This run uses the IHP SG13G2 PDK with a modified .lib file. The gates' delay, capacitance and power values were changed, so the results differ from those of the original IHP SG13G2. The other PDK files (.lef, .gds, wire RC) are unchanged.

--- src/rtl/zigbee_cordic_pkg.sv ---
// Shared constants and types for the ZigBee vectoring-mode CORDIC phase detector.
// Angles are in units of 1/2^Z_W of a full turn; x/y carry three headroom bits over the input.
package zigbee_cordic_pkg;

    localparam int IQ_SIZE_D = 5;
    localparam int W_SIZE_D  = 6;
    localparam int ITER_D    = 6;
    localparam int GUARD_D   = 4;

    localparam int XY_W = IQ_SIZE_D + 3;
    localparam int Z_W  = W_SIZE_D + GUARD_D;

    // +half turn and -half turn share one bit pattern modulo a full turn.
    localparam logic signed [Z_W-1:0] HALF_TURN = {1'b1, {(Z_W-1){1'b0}}};

    typedef struct packed {
        logic signed [XY_W-1:0] x;
        logic signed [XY_W-1:0] y;
        logic signed [Z_W-1:0]  z;
    } cordic_t;

    // round(atan(2^-k) * 2^Z_W / 360 deg)
    function automatic logic signed [Z_W-1:0] atan_lut(input int k);
        case (k)
            0:       return Z_W'(128);
            1:       return Z_W'(76);
            2:       return Z_W'(40);
            3:       return Z_W'(20);
            4:       return Z_W'(10);
            5:       return Z_W'(5);
            6:       return Z_W'(3);
            7:       return Z_W'(1);
            default: return '0;
        endcase
    endfunction

endpackage

--- src/rtl/zigbee_cordic_stage.sv ---
// One registered CORDIC vectoring micro-rotation with shift index K.
module zigbee_cordic_stage
    import zigbee_cordic_pkg::*;
#(
    parameter int K = 0
) (
    input  logic    clk,
    input  logic    rst,
    input  cordic_t stage_i,
    output cordic_t stage_o
);

    cordic_t                stage_d;
    cordic_t                stage_q;
    logic signed [XY_W-1:0] x_in;
    logic signed [XY_W-1:0] y_in;
    logic signed [Z_W-1:0]  z_in;

    always_comb begin
        x_in    = stage_i.x;
        y_in    = stage_i.y;
        z_in    = stage_i.z;
        stage_d = stage_i;
        // Rotate toward y = 0; both updates use this stage's input values.
        if (!y_in[XY_W-1]) begin
            stage_d.x = x_in + (y_in >>> K);
            stage_d.y = y_in - (x_in >>> K);
            stage_d.z = z_in + atan_lut(K);
        end else begin
            stage_d.x = x_in - (y_in >>> K);
            stage_d.y = y_in + (x_in >>> K);
            stage_d.z = z_in - atan_lut(K);
        end
    end

    always_ff @(posedge clk) begin
        if (rst) begin
            stage_q <= '0;
        end else begin
            stage_q <= stage_d;
        end
    end

    assign stage_o = stage_q;

endmodule

--- src/rtl/zigbee_cordic_top.sv ---
// Pipelined CORDIC phase detector: Wout = quantised atan2(Qbb, Ibb), latency ITERATIONS+2.
// Optional ZIGBEE_CORDIC_VALID_EN adds in_valid/out_valid travelling with the data.
module zigbee_cordic_top
    import zigbee_cordic_pkg::*;
#(
    parameter int IQ_SIZE    = IQ_SIZE_D,
    parameter int W_SIZE     = W_SIZE_D,
    parameter int ITERATIONS = ITER_D,
    parameter int GUARD      = GUARD_D
) (
    input  logic                      clk,
    input  logic                      rst,
    input  logic signed [IQ_SIZE-1:0] Ibb,
    input  logic signed [IQ_SIZE-1:0] Qbb,
`ifdef ZIGBEE_CORDIC_VALID_EN
    input  logic                      in_valid,
    output logic                      out_valid,
`endif
    output logic signed [W_SIZE-1:0]  Wout
);

    function automatic logic signed [W_SIZE-1:0] round_angle(input logic signed [Z_W-1:0] z);
        return W_SIZE'((z + Z_W'(1 << (GUARD - 1))) >>> GUARD);
    endfunction

    logic signed [XY_W-1:0]  ix;
    logic signed [XY_W-1:0]  qx;
    cordic_t                 pre_d;
    cordic_t                 pre_q;
    logic                    nz_d;
    logic [ITERATIONS:0]     nz_q;
    logic signed [W_SIZE-1:0] wout_q;
    cordic_t                 pipe [ITERATIONS+1];

    // Stage 0: fold the left half-plane onto the right half-plane.
    always_comb begin
        ix      = XY_W'(Ibb);
        qx      = XY_W'(Qbb);
        nz_d    = (Ibb != '0) || (Qbb != '0);
        pre_d.x = ix;
        pre_d.y = qx;
        pre_d.z = '0;
        if (ix[XY_W-1]) begin
            pre_d.x = -ix;
            pre_d.y = -qx;
            pre_d.z = qx[XY_W-1] ? -HALF_TURN : HALF_TURN;
        end
    end

    // A cleared nz flag also forces Wout to 0 while flushed zeros drain out.
    always_ff @(posedge clk) begin
        if (rst) begin
            pre_q  <= '0;
            nz_q   <= '0;
            wout_q <= '0;
        end else begin
            pre_q  <= pre_d;
            nz_q   <= {nz_q[ITERATIONS-1:0], nz_d};
            wout_q <= nz_q[ITERATIONS] ? round_angle(pipe[ITERATIONS].z) : '0;
        end
    end

    assign pipe[0] = pre_q;

    // Stages 1..ITERATIONS: micro-rotations.
    for (genvar k = 0; k < ITERATIONS; k++) begin : g_stage
        zigbee_cordic_stage #(
            .K(k)
        ) u_stage (
            .clk     (clk),
            .rst     (rst),
            .stage_i (pipe[k]),
            .stage_o (pipe[k+1])
        );
    end

    assign Wout = wout_q;

`ifdef ZIGBEE_CORDIC_VALID_EN
    logic [ITERATIONS+1:0] vld_q;

    always_ff @(posedge clk) begin
        if (rst) begin
            vld_q <= '0;
        end else begin
            vld_q <= {vld_q[ITERATIONS:0], in_valid};
        end
    end

    assign out_valid = vld_q[ITERATIONS+1];
`endif

endmodule

--- config.mk ---
export PLATFORM = ihp-sg13g2
export DESIGN_NAME = zigbee_cordic_top
export DESIGN_NICKNAME = d
export VERILOG_FILES = /design/src/rtl/zigbee_cordic_pkg.sv /design/src/rtl/zigbee_cordic_stage.sv /design/src/rtl/zigbee_cordic_top.sv
export SDC_FILE = /design/constraint.sdc
export NUM_CORES = 1
export LEC_CHECK = 0
export BUFFER_PORTS_ARGS = -buffer_cell sg13g2_buf_2
export CORE_MARGIN = 22
export CORE_UTILIZATION = 60
export DETAILED_ROUTE_END_ITERATION = 10
export LIB_FILES = /design/modified/sg13g2_stdcell_typ_1p20V_25C.lib
export PLACE_DENSITY = 0.79
export SYNTH_ARGS = -nofsm -noshare
export SYNTH_HDL_FRONTEND = slang
export SYNTH_SLANG_ARGS = --single-unit
--- constraint.sdc ---
create_clock -name clk -period 2.7 [get_ports clk]
set_input_delay 0.27 -clock clk [delete_from_list [all_inputs] [get_ports clk]]
set_output_delay 0.27 -clock clk [all_outputs]
set_load 0.02 [all_outputs]
--- ihp-sg13g2_excerpts/config.mk ---
# From ihp-sg13g2/config.mk (excerpt)
# A value set with ?= is a default, which the design's own settings replace.
export DONT_USE_CELLS += \
sg13g2_lgcp_1 \
sg13g2_sighold \
sg13g2_slgcp_1 \
sg13g2_dfrbp_2
export IO_PLACER_V ?= Metal2
export IO_PLACER_H ?= Metal3
export MIN_ROUTING_LAYER    ?= Metal2
export MAX_ROUTING_LAYER    ?= Metal5
--- ihp-sg13g2_excerpts/tech.lef ---
# From ihp-sg13g2/lef/sg13g2_tech.lef (excerpt)
LAYER Metal2
  TYPE ROUTING ;
  DIRECTION VERTICAL ;
  PITCH 0.48 ;
  WIDTH 0.20 ;
END Metal2
LAYER Metal3
  TYPE ROUTING ;
  DIRECTION HORIZONTAL ;
  PITCH 0.42 ;
  WIDTH 0.20 ;
END Metal3
LAYER Metal4
  TYPE ROUTING ;
  DIRECTION VERTICAL ;
  PITCH 0.48 ;
  WIDTH 0.20 ;
END Metal4
LAYER Metal5
  TYPE ROUTING ;
  DIRECTION HORIZONTAL ;
  PITCH 0.42 ;
  WIDTH 0.20 ;
END Metal5
# From ihp-sg13g2/lef/sg13g2_stdcell.lef (excerpt)
SITE CoreSite
  CLASS CORE ;
  SIZE 0.48 BY 3.78 ;
END CoreSite
--- ihp-sg13g2_excerpts/setRC.tcl ---
# From ihp-sg13g2/setRC.tcl (excerpt)
# kohm/um and pF/um, for estimates until the routed wires are extracted.
set_layer_rc -layer Metal2 -resistance 2.53519E-03 -capacitance 1.69121E-04
set_layer_rc -layer Metal3 -resistance 1.54329E-03 -capacitance 1.82832E-04
set_layer_rc -layer Metal4 -resistance 6.31424E-04 -capacitance 1.66454E-04
set_layer_rc -layer Metal5 -resistance 6.84051E-04 -capacitance 8.57431E-05
set_wire_rc -signal -resistance 2.07259E-03 -capacitance 1.73072E-04
set_wire_rc -clock -resistance 2.48603E-03 -capacitance 1.44812E-04
--- ihp-sg13g2_excerpts/modified/cells.lib ---
/* Modified .lib (not the original IHP SG13G2 values) */
/* An excerpt, not the whole library; the values are the modified ones that the flow read. It holds,
   for a selection of cell families, the type with the most total area after synthesis (run 1). Some
   cells of the worst setup path after synthesis (run 1) are included. Delay tables are given for
   some arcs of that path, cut to the rows and columns near its slews and loads. Of an arc's
   conditions, only those that set its delay on the path are kept. Further tables are examples, with
   their first few index points only. Everything else is left out. */
/* /design/modified/sg13g2_stdcell_typ_1p20V_25C.lib (modified) */
library (sg13g2_stdcell_typ_1p20V_25C) {
  delay_model : table_lookup;
  capacitive_load_unit (1,pf);
  leakage_power_unit : "1pW";
  time_unit : "1ns";
  voltage_unit : "1V";
  nom_voltage : 1.2;
  power_lut_template (POWER_7x7ds1) {
    variable_1 : input_transition_time;
    variable_2 : total_output_net_capacitance;
  }
  lu_table_template (TIMING_DELAY_7x7ds1) {
    variable_1 : input_net_transition;
    variable_2 : total_output_net_capacitance;
  }
  power_lut_template (passive_POWER_7x1ds1) {
    variable_1 : input_transition_time;
  }
  cell (sg13g2_a21oi_1) {
    area : 9.072;
    cell_leakage_power : 53.8042;
    pin (Y) {
      direction : "output";
      function : "!((A1*A2)+B1)";
      max_capacitance : 0.3;
    }
    pin (A1) {
      direction : "input";
      capacitance : 0.00370712;
      rise_capacitance : 0.00367268;
      fall_capacitance : 0.00374156;
    }
    pin (A2) {
      direction : "input";
      capacitance : 0.00375087;
      rise_capacitance : 0.00380786;
      fall_capacitance : 0.00369389;
    }
    pin (B1) {
      direction : "input";
      capacitance : 0.0035403;
      rise_capacitance : 0.00362702;
      fall_capacitance : 0.00345358;
    }
  }
  cell (sg13g2_a22oi_1) {
    area : 10.8486;
    pin (Y) {
      direction : "output";
      function : "!((A1*A2)+(B1*B2))";
      max_capacitance : 0.3;
      timing () {
        related_pin : "B1";
        timing_sense : negative_unate;
        timing_type : combinational;
        when : "(A1 * !A2)";
        cell_rise (TIMING_DELAY_7x7ds1) {
          index_1 ("0.0966, 0.174");
          index_2 ("0.001, 0.0234");
          values ( \
            "0.14015, 0.360363", \
            "0.173525, 0.415414" \
          );
        }
      }
    }
    pin (A1) {
      direction : "input";
      capacitance : 0.00381744;
      rise_capacitance : 0.0037891;
      fall_capacitance : 0.00384578;
    }
    pin (A2) {
      direction : "input";
      capacitance : 0.0038077;
      rise_capacitance : 0.00387088;
      fall_capacitance : 0.00374453;
    }
    pin (B1) {
      direction : "input";
      capacitance : 0.00373658;
      rise_capacitance : 0.00390531;
      fall_capacitance : 0.00356786;
    }
    pin (B2) {
      direction : "input";
      capacitance : 0.00370893;
      rise_capacitance : 0.00378691;
      fall_capacitance : 0.00363096;
    }
  }
  cell (sg13g2_and2_1) {
    area : 9.072;
    cell_leakage_power : 64.6767;
    pin (X) {
      direction : "output";
      function : "(A*B)";
      max_capacitance : 0.3;
      timing () {
        related_pin : "A";
        timing_sense : positive_unate;
        timing_type : combinational;
        cell_rise (TIMING_DELAY_7x7ds1) {
          index_1 ("0.0186, 0.0966, 0.174");
          index_2 ("0.001, 0.0234");
          values ( \
            "0.110054, 0.224236", \
            "0.163489, 0.279287", \
            "0.198554, 0.315724" \
          );
        }
      }
    }
    pin (A) {
      direction : "input";
      capacitance : 0.00261884;
      rise_capacitance : 0.0026207;
      fall_capacitance : 0.00261696;
    }
    pin (B) {
      direction : "input";
      capacitance : 0.0026122;
      rise_capacitance : 0.00266718;
      fall_capacitance : 0.00255722;
    }
  }
  cell (sg13g2_buf_1) {
    area : 7.2576;
    cell_leakage_power : 92.6663;
    pin (X) {
      direction : "output";
      function : "A";
      max_capacitance : 0.3;
    }
    pin (A) {
      direction : "input";
      capacitance : 0.00276134;
      rise_capacitance : 0.00279713;
      fall_capacitance : 0.00272554;
    }
  }
  cell (sg13g2_buf_16) {
    area : 45.36;
    pin (X) {
      direction : "output";
      function : "A";
      max_capacitance : 4.8;
      timing () {
        related_pin : "A";
        timing_sense : positive_unate;
        timing_type : combinational;
        cell_fall (TIMING_DELAY_7x7ds1) {
          index_1 ("0.0966, 0.174");
          index_2 ("0.001, 0.3744");
          values ( \
            "0.125196, 0.20986", \
            "0.155933, 0.243149" \
          );
        }
      }
    }
    pin (A) {
      direction : "input";
      capacitance : 0.0208009;
      rise_capacitance : 0.0211497;
      fall_capacitance : 0.0204521;
    }
  }
  cell (sg13g2_dfrbpq_1) {
    area : 48.9888;
    cell_leakage_power : 413.518;
    pin (Q) {
      direction : "output";
      function : "IQ";
      max_capacitance : 0.3;
      timing () {
        related_pin : "CLK";
        timing_sense : non_unate;
        timing_type : rising_edge;
        cell_fall (TIMING_DELAY_7x7ds1) {
          index_1 ("0.0186, 0.0966, 0.174");
          index_2 ("0.001, 0.0234, 0.039");
          values ( \
            "0.226799, 0.307403, 0.358285", \
            "0.282084, 0.362874, 0.413956", \
            "0.31925, 0.399997, 0.451024" \
          );
        }
      }
    }
    pin (CLK) {
      direction : "input";
      capacitance : 0.00285277;
      rise_capacitance : 0.00305843;
      fall_capacitance : 0.00261283;
      internal_power () {
        rise_power (passive_POWER_7x1ds1) {
          index_1 ("0.0186, 0.0966");
          values ( \
            "0.0129248, 0.0124728" \
          );
        }
      }
    }
    pin (D) {
      direction : "input";
      capacitance : 0.00146221;
      rise_capacitance : 0.00145182;
      fall_capacitance : 0.00147261;
    }
    pin (RESET_B) {
      direction : "input";
      capacitance : 0.00523926;
      rise_capacitance : 0.00524949;
      fall_capacitance : 0.00523073;
    }
    ff (IQ,IQN) {
      clear : "RESET_B'";
      clocked_on : "CLK";
      next_state : "D";
    }
  }
  cell (sg13g2_inv_1) {
    area : 5.4432;
    cell_leakage_power : 34.6518;
    pin (Y) {
      direction : "output";
      function : "!(A)";
      max_capacitance : 0.3;
      timing () {
        related_pin : "A";
        timing_sense : negative_unate;
        timing_type : combinational;
        cell_rise (TIMING_DELAY_7x7ds1) {
          index_1 ("0.0186, 0.0966");
          index_2 ("0.001, 0.0234, 0.039");
          values ( \
            "0.031464, 0.129892, 0.19605", \
            "0.0609451, 0.19489, 0.263683" \
          );
        }
      }
    }
    pin (A) {
      direction : "input";
      capacitance : 0.00358431;
      rise_capacitance : 0.003649;
      fall_capacitance : 0.00351964;
    }
  }
  cell (sg13g2_mux2_1) {
    area : 18.144;
    cell_leakage_power : 160.12;
    pin (X) {
      direction : "output";
      function : "(!S*A0)+(S*A1)";
      max_capacitance : 0.3;
      timing () {
        related_pin : "S";
        timing_sense : negative_unate;
        timing_type : combinational;
        when : "(A0 * !A1)";
        cell_fall (TIMING_DELAY_7x7ds1) {
          index_1 ("0.0966, 0.174");
          index_2 ("0.001, 0.0234, 0.039");
          values ( \
            "0.177152, 0.245137, 0.282473", \
            "0.199064, 0.266928, 0.304418" \
          );
        }
      }
    }
    pin (A0) {
      direction : "input";
      capacitance : 0.00286397;
      rise_capacitance : 0.0029077;
      fall_capacitance : 0.00282022;
    }
    pin (A1) {
      direction : "input";
      capacitance : 0.00297115;
      rise_capacitance : 0.00301471;
      fall_capacitance : 0.00292759;
    }
    pin (S) {
      direction : "input";
      capacitance : 0.00520182;
      rise_capacitance : 0.00524949;
      fall_capacitance : 0.00515415;
    }
  }
  cell (sg13g2_nand2_1) {
    area : 7.2576;
    cell_leakage_power : 35.7481;
    pin (Y) {
      direction : "output";
      function : "!(A*B)";
      max_capacitance : 0.3;
    }
    pin (A) {
      direction : "input";
      capacitance : 0.00271277;
      rise_capacitance : 0.00275198;
      fall_capacitance : 0.00267357;
    }
    pin (B) {
      direction : "input";
      capacitance : 0.00279943;
      rise_capacitance : 0.00291027;
      fall_capacitance : 0.00268859;
    }
  }
  cell (sg13g2_nand4_1) {
    area : 10.8864;
    pin (Y) {
      direction : "output";
      function : "!(A*B*C*D)";
      max_capacitance : 0.3;
      timing () {
        related_pin : "A";
        timing_sense : negative_unate;
        timing_type : combinational;
        cell_fall (TIMING_DELAY_7x7ds1) {
          index_1 ("0.0966, 0.174, 0.3294");
          index_2 ("0.001, 0.0234, 0.039");
          values ( \
            "0.134087, 0.433897, 0.631869", \
            "0.163742, 0.487419, 0.686638", \
            "0.206185, 0.584147, 0.793276" \
          );
        }
      }
    }
    pin (A) {
      direction : "input";
      capacitance : 0.00269877;
      rise_capacitance : 0.00272832;
      fall_capacitance : 0.00266921;
    }
    pin (B) {
      direction : "input";
      capacitance : 0.00282972;
      rise_capacitance : 0.00292056;
      fall_capacitance : 0.00273887;
    }
    pin (C) {
      direction : "input";
      capacitance : 0.00284733;
      rise_capacitance : 0.00295011;
      fall_capacitance : 0.00274454;
    }
    pin (D) {
      direction : "input";
      capacitance : 0.00281938;
      rise_capacitance : 0.00293399;
      fall_capacitance : 0.00270477;
    }
  }
  cell (sg13g2_nor2_1) {
    area : 7.2576;
    cell_leakage_power : 47.2664;
    pin (Y) {
      direction : "output";
      function : "!(A+B)";
      max_capacitance : 0.3;
      internal_power () {
        related_pin : "B";
        rise_power (POWER_7x7ds1) {
          index_1 ("0.0186, 0.0966, 0.174");
          index_2 ("0.001, 0.0234");
          values ( \
            "0.00259791, 0.00308382", \
            "0.00250089, 0.00278923", \
            "0.0026801, 0.00276351" \
          );
        }
      }
    }
    pin (A) {
      direction : "input";
      capacitance : 0.00413532;
      rise_capacitance : 0.00409656;
      fall_capacitance : 0.00417408;
    }
    pin (B) {
      direction : "input";
      capacitance : 0.00396992;
      rise_capacitance : 0.00407017;
      fall_capacitance : 0.00386966;
    }
  }
  cell (sg13g2_nor4_1) {
    area : 10.8864;
    pin (Y) {
      direction : "output";
      function : "!(A+B+C+D)";
      max_capacitance : 0.3;
      timing () {
        related_pin : "B";
        timing_sense : negative_unate;
        timing_type : combinational;
        cell_rise (TIMING_DELAY_7x7ds1) {
          index_1 ("0.0966, 0.174, 0.3294, 0.6408");
          index_2 ("0.001, 0.0234");
          values ( \
            "0.131954, 0.391984", \
            "0.148211, 0.412358", \
            "0.171143, 0.451251", \
            "0.19983, 0.520634" \
          );
        }
      }
    }
    pin (A) {
      direction : "input";
      capacitance : 0.00406198;
      rise_capacitance : 0.00401526;
      fall_capacitance : 0.00410868;
    }
    pin (B) {
      direction : "input";
      capacitance : 0.00408408;
      rise_capacitance : 0.00407166;
      fall_capacitance : 0.00409648;
    }
    pin (C) {
      direction : "input";
      capacitance : 0.00404237;
      rise_capacitance : 0.00406119;
      fall_capacitance : 0.00402353;
    }
    pin (D) {
      direction : "input";
      capacitance : 0.00385232;
      rise_capacitance : 0.00397727;
      fall_capacitance : 0.00372739;
    }
  }
  cell (sg13g2_o21ai_1) {
    area : 9.072;
    cell_leakage_power : 111.443;
    pin (Y) {
      direction : "output";
      function : "!((A1+A2)*B1)";
      max_capacitance : 0.3;
      timing () {
        related_pin : "A1";
        timing_sense : negative_unate;
        timing_type : combinational;
        cell_rise (TIMING_DELAY_7x7ds1) {
          index_1 ("0.0186, 0.0966");
          index_2 ("0.001, 0.0234, 0.039");
          values ( \
            "0.0728572, 0.243753, 0.360773", \
            "0.10393, 0.279075, 0.396402" \
          );
        }
      }
    }
    pin (A1) {
      direction : "input";
      capacitance : 0.00407958;
      rise_capacitance : 0.00419166;
      fall_capacitance : 0.00396749;
    }
    pin (A2) {
      direction : "input";
      capacitance : 0.00404213;
      rise_capacitance : 0.00426832;
      fall_capacitance : 0.00381593;
    }
    pin (B1) {
      direction : "input";
      capacitance : 0.00388365;
      rise_capacitance : 0.00399254;
      fall_capacitance : 0.00377476;
    }
  }
  cell (sg13g2_or3_1) {
    area : 12.7008;
    cell_leakage_power : 62.1807;
    pin (X) {
      direction : "output";
      function : "(A+B+C)";
      max_capacitance : 0.3;
      timing () {
        related_pin : "A";
        timing_sense : positive_unate;
        timing_type : combinational;
        cell_rise (TIMING_DELAY_7x7ds1) {
          index_1 ("0.0186, 0.0966");
          index_2 ("0.001, 0.0234");
          values ( \
            "0.0703665, 0.144095", \
            "0.114932, 0.18909" \
          );
        }
      }
    }
    pin (A) {
      direction : "input";
      capacitance : 0.00280177;
      rise_capacitance : 0.00281319;
      fall_capacitance : 0.00279035;
    }
    pin (B) {
      direction : "input";
      capacitance : 0.00272984;
      rise_capacitance : 0.00276953;
      fall_capacitance : 0.00269015;
    }
    pin (C) {
      direction : "input";
      capacitance : 0.00259533;
      rise_capacitance : 0.00269934;
      fall_capacitance : 0.00249132;
    }
  }
  cell (sg13g2_tiehi) {
    area : 7.2576;
    cell_leakage_power : 28.4524;
    pin (L_HI) {
      direction : "output";
      function : "1";
    }
  }
  cell (sg13g2_xnor2_1) {
    area : 14.5152;
    cell_leakage_power : 136.337;
    pin (Y) {
      direction : "output";
      function : "!(A^B)";
      max_capacitance : 0.3;
      timing () {
        related_pin : "B";
        timing_sense : non_unate;
        timing_type : combinational;
        cell_rise (TIMING_DELAY_7x7ds1) {
          index_1 ("0.0186, 0.0966");
          index_2 ("0.0234, 0.039, 0.0648");
          values ( \
            "0.306357, 0.459396, 0.712057", \
            "0.367579, 0.521111, 0.773973" \
          );
        }
      }
      internal_power () {
        related_pin : "B";
        rise_power (POWER_7x7ds1) {
          index_1 ("0.0186, 0.0966, 0.174");
          index_2 ("0.001, 0.0234, 0.039");
          values ( \
            "0.00779557, 0.00776317, 0.00758631", \
            "0.00746512, 0.00761962, 0.00758207", \
            "0.00747059, 0.00763328, 0.00757939" \
          );
        }
      }
    }
    pin (A) {
      direction : "input";
      capacitance : 0.0069148;
      rise_capacitance : 0.00695563;
      fall_capacitance : 0.00687398;
    }
    pin (B) {
      direction : "input";
      capacitance : 0.00625862;
      rise_capacitance : 0.00628482;
      fall_capacitance : 0.00623242;
    }
  }
}
The following results are with the modified .lib, not the original.
---- After elaboration in Yosys (flattened, before gate mapping) ----
Cells that the tools add are included.
word-level totals
  bits in registers ....................... 171
  bits of input ports ..................... 12
  output and inout bits ................... 6
  word-level logic and storage cells ...... 69
cells by class
  $add $sub $neg .......................... 34
  mux-type cells .......................... 7
  bitwise logic cells ..................... 2
  reductions and logical operators ........ 5
operators with widths
  operator                                                               number
  26-bit 2-to-1 mux                                                      5
  22-bit 2-to-1 mux                                                      1
  10-bit by 5-bit adder with 10-bit output (second input constant)       2
  8-bit by 4-bit adder with 8-bit output                                 2
  8-bit by 5-bit adder with 8-bit output                                 2
  8-bit by 6-bit adder with 8-bit output                                 2
  8-bit by 7-bit adder with 8-bit output                                 2
  5-bit negation with 8-bit output                                       2
  8-bit by 4-bit subtractor with 8-bit output                            2
  8-bit by 5-bit subtractor with 8-bit output                            2
  8-bit by 6-bit subtractor with 8-bit output                            2
  8-bit by 7-bit subtractor with 8-bit output                            2
  8-bit subtractor                                                       2
  10-bit by 4-bit adder with 10-bit output (second input constant)       1
  10-bit by 6-bit adder with 10-bit output (second input constant)       1
  10-bit by 7-bit adder with 10-bit output (second input constant)       1
  10-bit by 8-bit adder with 10-bit output (second input constant)       1
  10-bit by 9-bit adder with 10-bit output (second input constant)       1
  10-bit 2-to-1 mux                                                      1
  5-bit nonzero test                                                     2
  10-bit by 4-bit subtractor with 10-bit output (second input constant)  1
  10-bit by 5-bit subtractor with 10-bit output (second input constant)  1
  10-bit by 6-bit subtractor with 10-bit output (second input constant)  1
  10-bit by 7-bit subtractor with 10-bit output (second input constant)  1
  other kinds (6)                                                        8

---- Depth between registers and ports, before layout ----
Gate-level depths: netlist (run 1).
  word-level depth ........................ 2
  depth in mapped cells ................... 11
  gate-level depth less buffers ........... 8

---- Hierarchy ----
A second synthesis (run 1) with hierarchy kept.
unflattened totals
  cell total of the unflattened synthesis .. 1440
  area total of the unflattened synthesis .. 21592.2 um^2
by module, submodules not included
  module                                    instances  cells each  area each (um^2)  seq. area each (um^2)
  zigbee_cordic_stage (g_stage[1].u_stage)  1          247         3526.9            1273.7
  zigbee_cordic_stage (g_stage[2].u_stage)  1          228         3349.3            1273.7
  zigbee_cordic_stage (g_stage[4].u_stage)  1          225         3231.2            1273.7
  zigbee_cordic_stage (g_stage[3].u_stage)  1          222         3220.5            1273.7
  zigbee_cordic_stage (g_stage[5].u_stage)  1          207         3207.7            1273.7
  zigbee_cordic_stage (g_stage[0].u_stage)  1          218         3133.4            1224.7
  zigbee_cordic_top                         1          93          1923.3            1273.7

---- Worst setup path after synthesis (run 1) ----
Ideal clock, no wire load.
  path type ............................... reg-to-reg
  start ................................... register g_stage[0].u_stage.stage_q (netlist bit g_stage[0].u_stage.stage_o[12])
  end ..................................... register g_stage[1].u_stage.stage_q (netlist bit g_stage[1].u_stage.stage_o[25])
  library setup time ...................... 0.180 ns
  arrival time ............................ 2.315 ns
  data required time ...................... 2.520 ns
  slack ................................... 0.206 ns
  stages on the path, launching flop included .. 10
  buffers on the path ..................... 1
  period minus slack after synthesis ...... 2.494 ns
  cells stage by stage .................... dfrbpq_1 > buf_16 > nor4_2 > a21oi_2 > xnor2_1 > a21oi_1 > a22oi_1 > nand4_1 > nor4_1 > mux2_1
between the ends
  longest elaborated chain between the ends .. 2
  elaborated cells on any way between the ends .. 3
  classes of those cells .................. add/sub: 2; mux: 1
RTL lines
  element                                                                                                       line                                                  RTL
  start: declaration                                                                                            zigbee_cordic_stage.sv:14                             cordic_t stage_q;
  start signal: assignment                                                                                      zigbee_cordic_stage.sv:40                             stage_q <= stage_d;
  8-bit by 7-bit adder with 8-bit output / 8-bit by 7-bit subtractor with 8-bit output (equally long branches)  zigbee_cordic_stage.sv:26, zigbee_cordic_stage.sv:30
  26-bit 2-to-1 mux *                                                                                           zigbee_cordic_stage.sv:25                             if (!y_in[XY_W-1]) begin
  end signal: assignment                                                                                        zigbee_cordic_stage.sv:40
  end: declaration                                                                                              zigbee_cordic_stage.sv:14
Mark *: on every way between the ends. The rest lies on a longest branch, timed or not.
A chain may end at the register's enable or synchronous reset.

---- Final worst setup path (run 1) ----
  start ................................... register g_stage[0].u_stage.stage_q (netlist bit g_stage[0].u_stage.stage_o[11])
  end ..................................... register g_stage[1].u_stage.stage_q (netlist bit g_stage[1].u_stage.stage_o[17])
between the ends
  longest elaborated chain between the ends .. 2
  elaborated cells on any way between the ends .. 3
  classes of those cells .................. add/sub: 2; mux: 1
RTL lines
  element                                                                                                       line
  8-bit by 7-bit subtractor with 8-bit output / 8-bit by 7-bit adder with 8-bit output (equally long branches)  zigbee_cordic_stage.sv:27, zigbee_cordic_stage.sv:31
  26-bit 2-to-1 mux *                                                                                           zigbee_cordic_stage.sv:25
Marks and branches as above.

---- The excerpt's cells in the synthesized netlist (run 1) ----
cells by type
  cell              number  area (um^2)
  dfrbpq_1          124     6074.6
  xnor2_1           101     1466.0
  nor2_1            163     1183.0
  o21ai_1           67      607.8
  a21oi_1           63      571.5
  nand2_1           66      479.0
  buf_1             54      391.9
  mux2_1            15      272.2
  inv_1             42      228.6
  a22oi_1           17      184.4
  or3_1             13      165.1
  buf_16            3       136.1
  nor4_1            9       98.0
  and2_1            10      90.7
  nand4_1           7       76.2
  tiehi             1       7.3
  other types (20)  261     2933.9
  total             1016    14966.3

---- Slew, load and delay along the worst setup path after synthesis (run 1) ----
Ideal clock, no wire load.
launch
  path type ............................... reg-to-reg
  launch clock arrival .................... 0.0000 ns
arc by arc
  cell      arc     edge in and out  slew at the input (ns)  fanout  load capacitance (pF)  arc delay (ns)
  dfrbpq_1  CLK->Q  rise->fall       0.0000                  1       0.0204                 0.2836
  buf_16    A->X    fall->fall       0.1033                  9       0.0418                 0.1371
  nor4_2    A->Y    fall->rise       0.0333                  3       0.0143                 0.1899
  a21oi_2   A2->Y   rise->fall       0.1823                  1       0.0062                 0.1631
  xnor2_1   B->Y    fall->rise       0.0910                  7       0.0292                 0.4201
  a21oi_1   A2->Y   rise->fall       0.4544                  1       0.0036                 0.2413
  a22oi_1   B1->Y   fall->rise       0.1508                  1       0.0027                 0.1817
  nand4_1   A->Y    rise->fall       0.1341                  3       0.0109                 0.2865
  nor4_1    B->Y    fall->rise       0.2680                  1       0.0052                 0.2140
  mux2_1    S->X    rise->fall       0.1625                  1       0.0015                 0.1972
end of the path
  arrival time ............................ 2.3146 ns
  data required time ...................... 2.5203 ns
  slack ................................... 0.2057 ns

The following results are with the modified .lib, not the original.
==> results.md, run 1 <==
* Worst IR drop on VDD at 12.6 mV
* Total power of the final layout at 0.00927 W
* Wire length of the first global-routing pass at 39.0 mm
* Clock root cell: buf_8
* Net total in the final layout at 1,224
* Total wire length after detailed routing at 23.5 mm
* Max-cap viol count at 0
* Number of detailed-routing iterations run before antenna repair at 4
* Via-to-Cell Ratio at 5.74
* Final setup margin at 0.186 ns
* Arr. time, crit path at 2.79 ns
* Number of antenna violations at the first check in global routing at 0
* Max-slew violation count at 0
* Setup clock skew after layout at 0.00872 ns
* Via count at 6,963
* Wire per inst at 19.4 um
* Total power divided by cell area at 532 nW/um2
* Critical path endpoint category: flip-flop
* Largest net degree at the start of global routing at 17
* IO Port Bufs at 17
* Number of clock sinks seen by CTS at 124
* Max frequency at 398 MHz
* Final-layout setup total negative slack at 0 ns
* Max-slew headroom at 79.4%
* Initial Utilization at 61.3%
* Syn avg cell area at 14.7 um2
* HPWL Detailed at 17.0 mm
* Total standard cell area after synthesis at 15,000 um2
* Number of library cell types mapped by synthesis at 36
* Area growth, synth to finish at 16.4%
* Outcome: finished with violations
* Clock buffers created by TritonCTS at 49
* Antenna-violating nets left at 0
* Seq/Total Area, Yosys at 40.6%
* Remaining design rule violation count at 0
* Fillcell total at 1,124
* Ys Warns at 1
* Number of setup violations in the final report at 0
* Ratio of cells with drive above 1 in the final layout at 7.25%
* Clock insertion delay at the later pin of the skew report at 0.52 ns
* Final worst-path cycle share at 93.1%
* Horizontal die dimension at 202 um
* Required time at the worst-slack endpoint at 2.98 ns
* Number of placement rows at 41
* Number of levels in the clock H-tree at 5
* Overall Global Routing Usage at 7.76%
* Die outline area at 40,800 um2
* Num tapcells at 0
* Clock buffer depth at 3
* Total I/O pin count at 18
* Worst setup path category: flip-flop to flip-flop
* Number of antenna repair diodes at 0
* Startpoint Class: flip-flop
* Main area contributors after synthesis: dfrbpq_1 41%, xnor2_1 9.8%, nor2_1 7.9%
* DP Worst Slack at 0.122 ns
* Pins over their fanout limit at 1
* Portion of synthesized cell area occupied by the leading cell type at 40.6%
* Leading area contributor after synthesis: dfrbpq_1
* Chip Height at 202 um
* DRT iter0 DRCs at 361
* Weighted congestion at the end of routability-driven global placement at 0.485
* Post-layout minimum cycle time at 2.51 ns
* TritonCTS clock tree: done
* Hold violation total from the final report at 0
* Crit Path Max Fanout at 6
* Number of global-route vias before repair at 6,690
* Remaining global-route overflow at 0
* Placeable core region at 24,400 um2
* Failing checks: fanout limit
* Setup repair after global routing missed its margin: no
* Path category of the worst min-delay check: input pin to flip-flop
* Clock-pin transition on the worst setup and hold timing paths at 0.03 ns
* Count of mapped cells out of synthesis at 1,016
* Worst slew pin tran at 0.516 ns
* Flops & latches, synth at 124
* Lkg Pwr at 317 nW
* Slack of the worst reg-to-reg path at 0.19 ns
==> cell usage after synthesis, drive strengths merged <==
master and number:
nand4 7, nor2 163, mux2 15, and3 7, or2 14, buf 76, xor2 29, a21o 19
and4 3, nand2b 24, tielo 1, nor3 32, tiehi 1, a221oi 27, nand2 68, or4 6
nor4 12, or3 13, nor2b 35, inv 45, a21oi 66, dfrbpq 124, xnor2 101, and2 10
nand3b 4, nand3 30, o21ai 67, a22oi 17
==> per-layer routing <==
| metal | vias to the layer above | global-route usage, % | routed length [um] |
|---|---|---|---|
| Metal5 | - | 0 | 0 |
| Metal4 | 0 | 0.0860 | 884 |
| Metal3 | 177 | 10.5 | 8660 |
| Metal2 | 3001 | 21.7 | 14000 |
| Metal1 | 3785 | - | - |
==> cell usage in the layout, fill, tap and decap left out, types with 9 or more instances in the layout <==
cell type  count
nor2_1       163
dfrbpq_1     124
tiehi        124
xnor2_1      101
buf_1         74
o21ai_1       67
nand2_1       66
a21oi_1       62
inv_1         42
nor2b_1       35
buf_8         33
nor3_1        32
nand3_1       30
xor2_1        29
a221oi_1      27
buf_2         26
nand2b_1      24
a21o_1        19
a22oi_1       17
buf_16        16
mux2_1        15
or2_1         14
or3_1         13
nor4_1         9
and2_1         9
==> timing repair <==
action                     4_1_cts  5_1_grt
setup endpoints to repair        0        5
resized for setup                0        7
setup buffers                    0        2
hold buffers                     2        0
hold endpoints to repair         2        0
==> metrics by stage <==
step / instance area, um2 / hold slack [ns] / utilization [%] / cells
floorplan: 15900 / 0.340 / - / 1139
global placement: 15800 / 0.344 / 64.8 / 1157
detailed placement: 15800 / 0.346 / 64.8 / 1157
CTS: 17400 / 0.00770 / 71.3 / 1212
global route: 17400 / 0.00284 / 71.4 / 1214
finish: 17400 / 0.0263 / 71.4 / 1214
==> worst max-delay path: stages, from the launching register on <==
cell	delay, ns
dfrbpq_1	0.34
buf_2	0.20
nand2b_1	0.18
a21oi_1	0.17
a221oi_1	0.19
buf_2	0.23
o21ai_1	0.12
nand4_1	0.24
o21ai_1	0.20
o21ai_1	0.16
a221oi_1	0.24
==> cell type report <==
class	count	area, um2	share of cell area, %
sequential	124	6070	34.9
inverter	45	250	1.44
timing repair buffer	98	769	4.42
multi-input combinational	769	7880	45.2
tie	125	907	5.21
clock buffer	53	1540	8.84
==> report_power, final <==
group	internal, W	switching, W	total [W]
clock network	0.00190	0.000766	0.00267
registers	0.00354	0.000318	0.00385
logic	0.00118	0.00156	0.00275
total	0.00662	0.00264	0.00927
==> registers in the layout, summed over array words and instances, names as in the netlist <==
signal	count
pipe	13
g_stage.u_stage.stage_o	98
nz_q	7
Wout	6
==> cells by family after synthesis <==
group / count (synthesis) / synth area share, %
AOI/OAI and AO/OA: 196 / 13.6
other: 2 / 0.0970
DFF: 124 / 40.6
buffers and inverters: 121 / 6.70
and+or+nand+nor: 428 / 24.5
muxes: 15 / 1.82
xor gates and xnor gates: 130 / 12.6
==> worst paths after layout <==
check,start,end,cells after the start
worst min register to register,nz_q[1]$_SDFF_PP0_,nz_q[2]$_SDFF_PP0_,1
worst min-delay path,rst,g_stage[2].u_stage.stage_o[22]$_SDFF_PP0_,2
worst max register to register,g_stage[0].u_stage.stage_o[11]$_SDFF_PP0_,g_stage[1].u_stage.stage_o[17]$_SDFF_PP0_,10
worst max-delay path,g_stage[0].u_stage.stage_o[11]$_SDFF_PP0_,g_stage[1].u_stage.stage_o[17]$_SDFF_PP0_,10
(Power assumes the default switching activity.)
==> inputs of run 2 (changes only) <==
--- a/config.mk
+++ b/config.mk
@@ -7,10 +7,10 @@
 export LEC_CHECK = 0
 export BUFFER_PORTS_ARGS = -buffer_cell sg13g2_buf_2
 export CORE_MARGIN = 22
-export CORE_UTILIZATION = 60
+export CORE_UTILIZATION = 38
 export DETAILED_ROUTE_END_ITERATION = 10
 export LIB_FILES = /design/modified/sg13g2_stdcell_typ_1p20V_25C.lib
-export PLACE_DENSITY = 0.79
+export PLACE_DENSITY = 0.54
 export SYNTH_ARGS = -nofsm -noshare
 export SYNTH_HDL_FRONTEND = slang
 export SYNTH_SLANG_ARGS = --single-unit
The following results are with the modified .lib, not the original.
==> run 2 against run 1 <==
  * The flow still finishes with violations (fanout limit)
  * Critical endpoint is now g_stage[1].u_stage.stage_o[25]$_SDFF_PP0_
  * Setup slack got worse by 0.018 ns
  * Largest cell class unchanged
  * Sequential share of layout area decreased by 0.33 points
  * Combinational power barely moved
==> results.md, run 2 (synthesis gave the netlist of run 1 again) <==
* Outcome: finished with violations (unchanged)
* Failing checks: fanout limit (unchanged)
* Number of clock sinks seen by CTS at 124 (unchanged)
* Family of cells with the greatest summed delay on the critical path: simple AND/OR/NAND/NOR gates (was compound AO/OA/AOI/OAI gates)
* Via count at 6,786 (was 6,963)
* Clock-pin transition on the worst setup and hold timing paths at 0.03 ns (about the same)
* Cell area after layout at 17,600 um2 (was 17,400 um2)
* Hold violation total from the final report at 0 (unchanged)
* Setup clock skew after layout at 0.00895 ns (was 0.00872 ns)
* Number of levels in the clock H-tree at 5 (unchanged)
* Number of antenna violations at the first check in global routing at 0 (unchanged)
* DRT iter0 DRCs at 324 (was 361)
* Routed Metal3 length at 8.66 mm (about the same)
* Required time at the worst-slack endpoint at 3.04 ns (was 2.98 ns)
* Post-layout minimum cycle time at 2.53 ns (was 2.51 ns)
* Wire length on Metal2 at 14.3 mm (was 14.0 mm)
* Weighted congestion at the end of routability-driven global placement at 0.457 (was 0.485)
* Clock buffers created by TritonCTS at 49 (unchanged)
* Wire per inst at 18.9 um (was 19.4 um)
* Number of setup violations in the final report at 0 (unchanged)
* Max frequency at 395 MHz (was 398 MHz)
* IO Port Bufs at 17 (unchanged)
* Number of detailed-routing iterations run before antenna repair at 4 (unchanged)
* Num tapcells at 0 (unchanged)
* Net total in the final layout at 1,246 (was 1,224)
* Slowest library cell on the worst path: a221oi_1 (was dfrbpq_1)
* Clock root cell: buf_8 (unchanged)
* Number of global-route vias before repair at 6,697 (was 6,690)
* Antenna-violating nets left at 0 (unchanged)
* Int Pwr at 0.00665 W (was 0.00662 W)
* Most common cell after layout, fill and taps aside: nor2_1 (unchanged)
* Path category of the worst min-delay check: input pin to flip-flop (unchanged)
* Max-slew violation count at 0 (unchanged)
* Share of power burned in the clock network at 28.7% (was 28.8%)
* Chip Height at 242 um (was 202 um)
* Overall Global Routing Usage at 5.40% (was 7.76%)
* Final setup margin at 0.168 ns (was 0.186 ns)
* Pins over their fanout limit at 1 (unchanged)
* Clock insertion delay at the later pin of the skew report at 0.51 ns (was 0.52 ns)
* Final worst-path cycle share at 93.8% (was 93.1%)
* Worst setup path category: flip-flop to flip-flop (unchanged)
* Max-slew headroom at 81.5% (was 79.4%)
* Placed cell areas at 15,900 um2 (was 15,800 um2)
* Max-cap viol count at 0 (unchanged)
* Crit Path Max Fanout at 5 (was 6)
* Arr. time, crit path at 2.87 ns (was 2.79 ns)
* Largest net degree at the start of global routing at 17 (unchanged)
* Sw Ratio at 28.1% (was 28.5%)
* Worst slew pin tran at 0.463 ns (was 0.516 ns)
* Register share of total power at 41.5% (was 41.6%)
* Remaining global-route overflow at 0 (unchanged)
* Wire length of the first global-routing pass at 38.8 mm (was 39.0 mm)
* Clock buffer depth at 3 (unchanged)
* Startpoint Class: flip-flop (unchanged)
* Area growth, synth to finish at 17.6% (was 16.4%)
* Worst IR drop on VDD at 6.26 mV (was 12.6 mV)
* Number of antenna repair diodes at 0 (unchanged)
* Net switching power figure at 0.00260 W (was 0.00264 W)
* Ratio of cells with drive above 1 in the final layout at 7.36% (was 7.25%)
* Crit path cell chain: buf_2 -> buf_1 -> o21ai_1 -> nand2_2 -> a221oi_1 -> nand3b_1 -> nand4_1 -> buf_2 -> nor4_1 -> mux2_1 (was buf_2 -> nand2b_1 -> a21oi_1 -> a221oi_1 -> buf_2 -> o21ai_1 -> nand4_1 -> o21ai_1 -> o21ai_1 -> a221oi_1)
* Initial Utilization at 38.4% (was 61.3%)
* Lkg Pwr at 748 nW (was 317 nW)
* CP bufs+invs at 3 (was 2)
* Total wire length after detailed routing at 23.3 mm (was 23.5 mm)
* Max reg flops at 98 (unchanged)
* Setup repair after global routing missed its margin: no (unchanged)
* Final-layout setup total negative slack at 0 ns (unchanged)
* Number of placement rows at 52 (was 41)
* Combinational cell fraction of total power at 29.8% (was 29.6%)
* Placeable core region at 39,000 um2 (was 24,400 um2)
* Remaining design rule violation count at 0 (unchanged)
* Metal4 wirelength from detailed routing at 398 um (was 884 um)
* Total power divided by cell area at 526 nW/um2 (was 532 nW/um2)
* HPWL Detailed at 17.9 mm (was 17.0 mm)
* Via-to-Cell Ratio at 5.49 (was 5.74)
* Die outline area at 58,800 um2 (was 40,800 um2)
* DP Worst Slack at 0.131 ns (was 0.122 ns)
* Crit-path most repeated cell: buf_2 (was o21ai_1)
* Total I/O pin count at 18 (unchanged)
* Commonest cells after routing, fill and taps aside: 163 x nor2_1, 124 x tiehi, 123 x dfrbpq_1 (was 163 x nor2_1, 124 x dfrbpq_1, 124 x tiehi)
* Critical path endpoint category: flip-flop (unchanged)
* TritonCTS clock tree: done (unchanged)
* Horizontal die dimension at 242 um (was 202 um)
* Worst path max stage delay at 0.37 ns (was 0.34 ns)
## run 2: cell count changes in the layout (fill, tap and decap cells not counted), sizes merged
| cell | change |
|---|---|
| dlygate4sd3 | +1 |
| buf | +21 |
## run 2: cell type report
class                           count  area [um2]
Fill cell                        2384       21400
Multi-Input combinational cell    769        7880
Sequential cell                   124        6080
Clock buffer                       53        1540
Timing Repair Buffer              120         942
Tie cell                          125         907
Inverter                           45         250
## run 2: repair_timing
action / 4_1_cts / 5_1_grt
endpoints found under the setup margin: 0 / 5
setup buffers: 0 / 11
hold buffers: 3 / 0
resized for setup: 0 / 5
endpoints found under the hold margin: 6 / 0
## run 2: final timing paths
path	slack, ns	startpoint	endpoint	cells past startpoint
setup / recovery	0.17	g_stage[0].u_stage.stage_o[17]$_SDFF_PP0_	g_stage[1].u_stage.stage_o[25]$_SDFF_PP0_	10
hold / removal	0.05	Qbb[4]	pipe[171]$_SDFF_PP0_	3
setup reg to reg	0.17	g_stage[0].u_stage.stage_o[17]$_SDFF_PP0_	g_stage[1].u_stage.stage_o[25]$_SDFF_PP0_	10
hold reg to reg	0.35	nz_q[4]$_SDFF_PP0_	nz_q[5]$_SDFF_PP0_	1
## run 2: power groups by stage
stage	sequential (W)	clock [W]	combinational [W]
finish	0.00384	0.00265	0.00276
global route	0.00388	0.00280	0.00307
CTS	0.00384	0.00270	0.00273
detailed placement	0.00387	0	0.00271
global placement	0.00386	0	0.00272
floorplan	0.00370	0	0.00242
## run 2: per-stage QoR
stage          instances  utilization (%)  hold WS [ns]  power (W)
2_1_floorplan       1139                -         0.340    0.00612
3_3_place_gp        1169             40.8         0.342    0.00659
3_5_place_dp        1169             40.8         0.342    0.00658
4_1_cts             1225             44.9        0.0220    0.00927
5_1_grt             1236             45.2        0.0292    0.00976
6_report            1236             45.2        0.0511    0.00925
## run 2: worst min-delay path, stage by stage
cell and delay [ns]:
buf_2 0.10, mux2_1 0.11, nor2_1 0.03
## run 2: layer usage
metal   vias up  part of all wire, %  global-route usage, %
Metal5        -                    0                      0
Metal3       93                   37                   7.47
Metal2     2871                   61                   15.0
Metal4        0                  1.7                      0
Metal1     3822                    -                      -
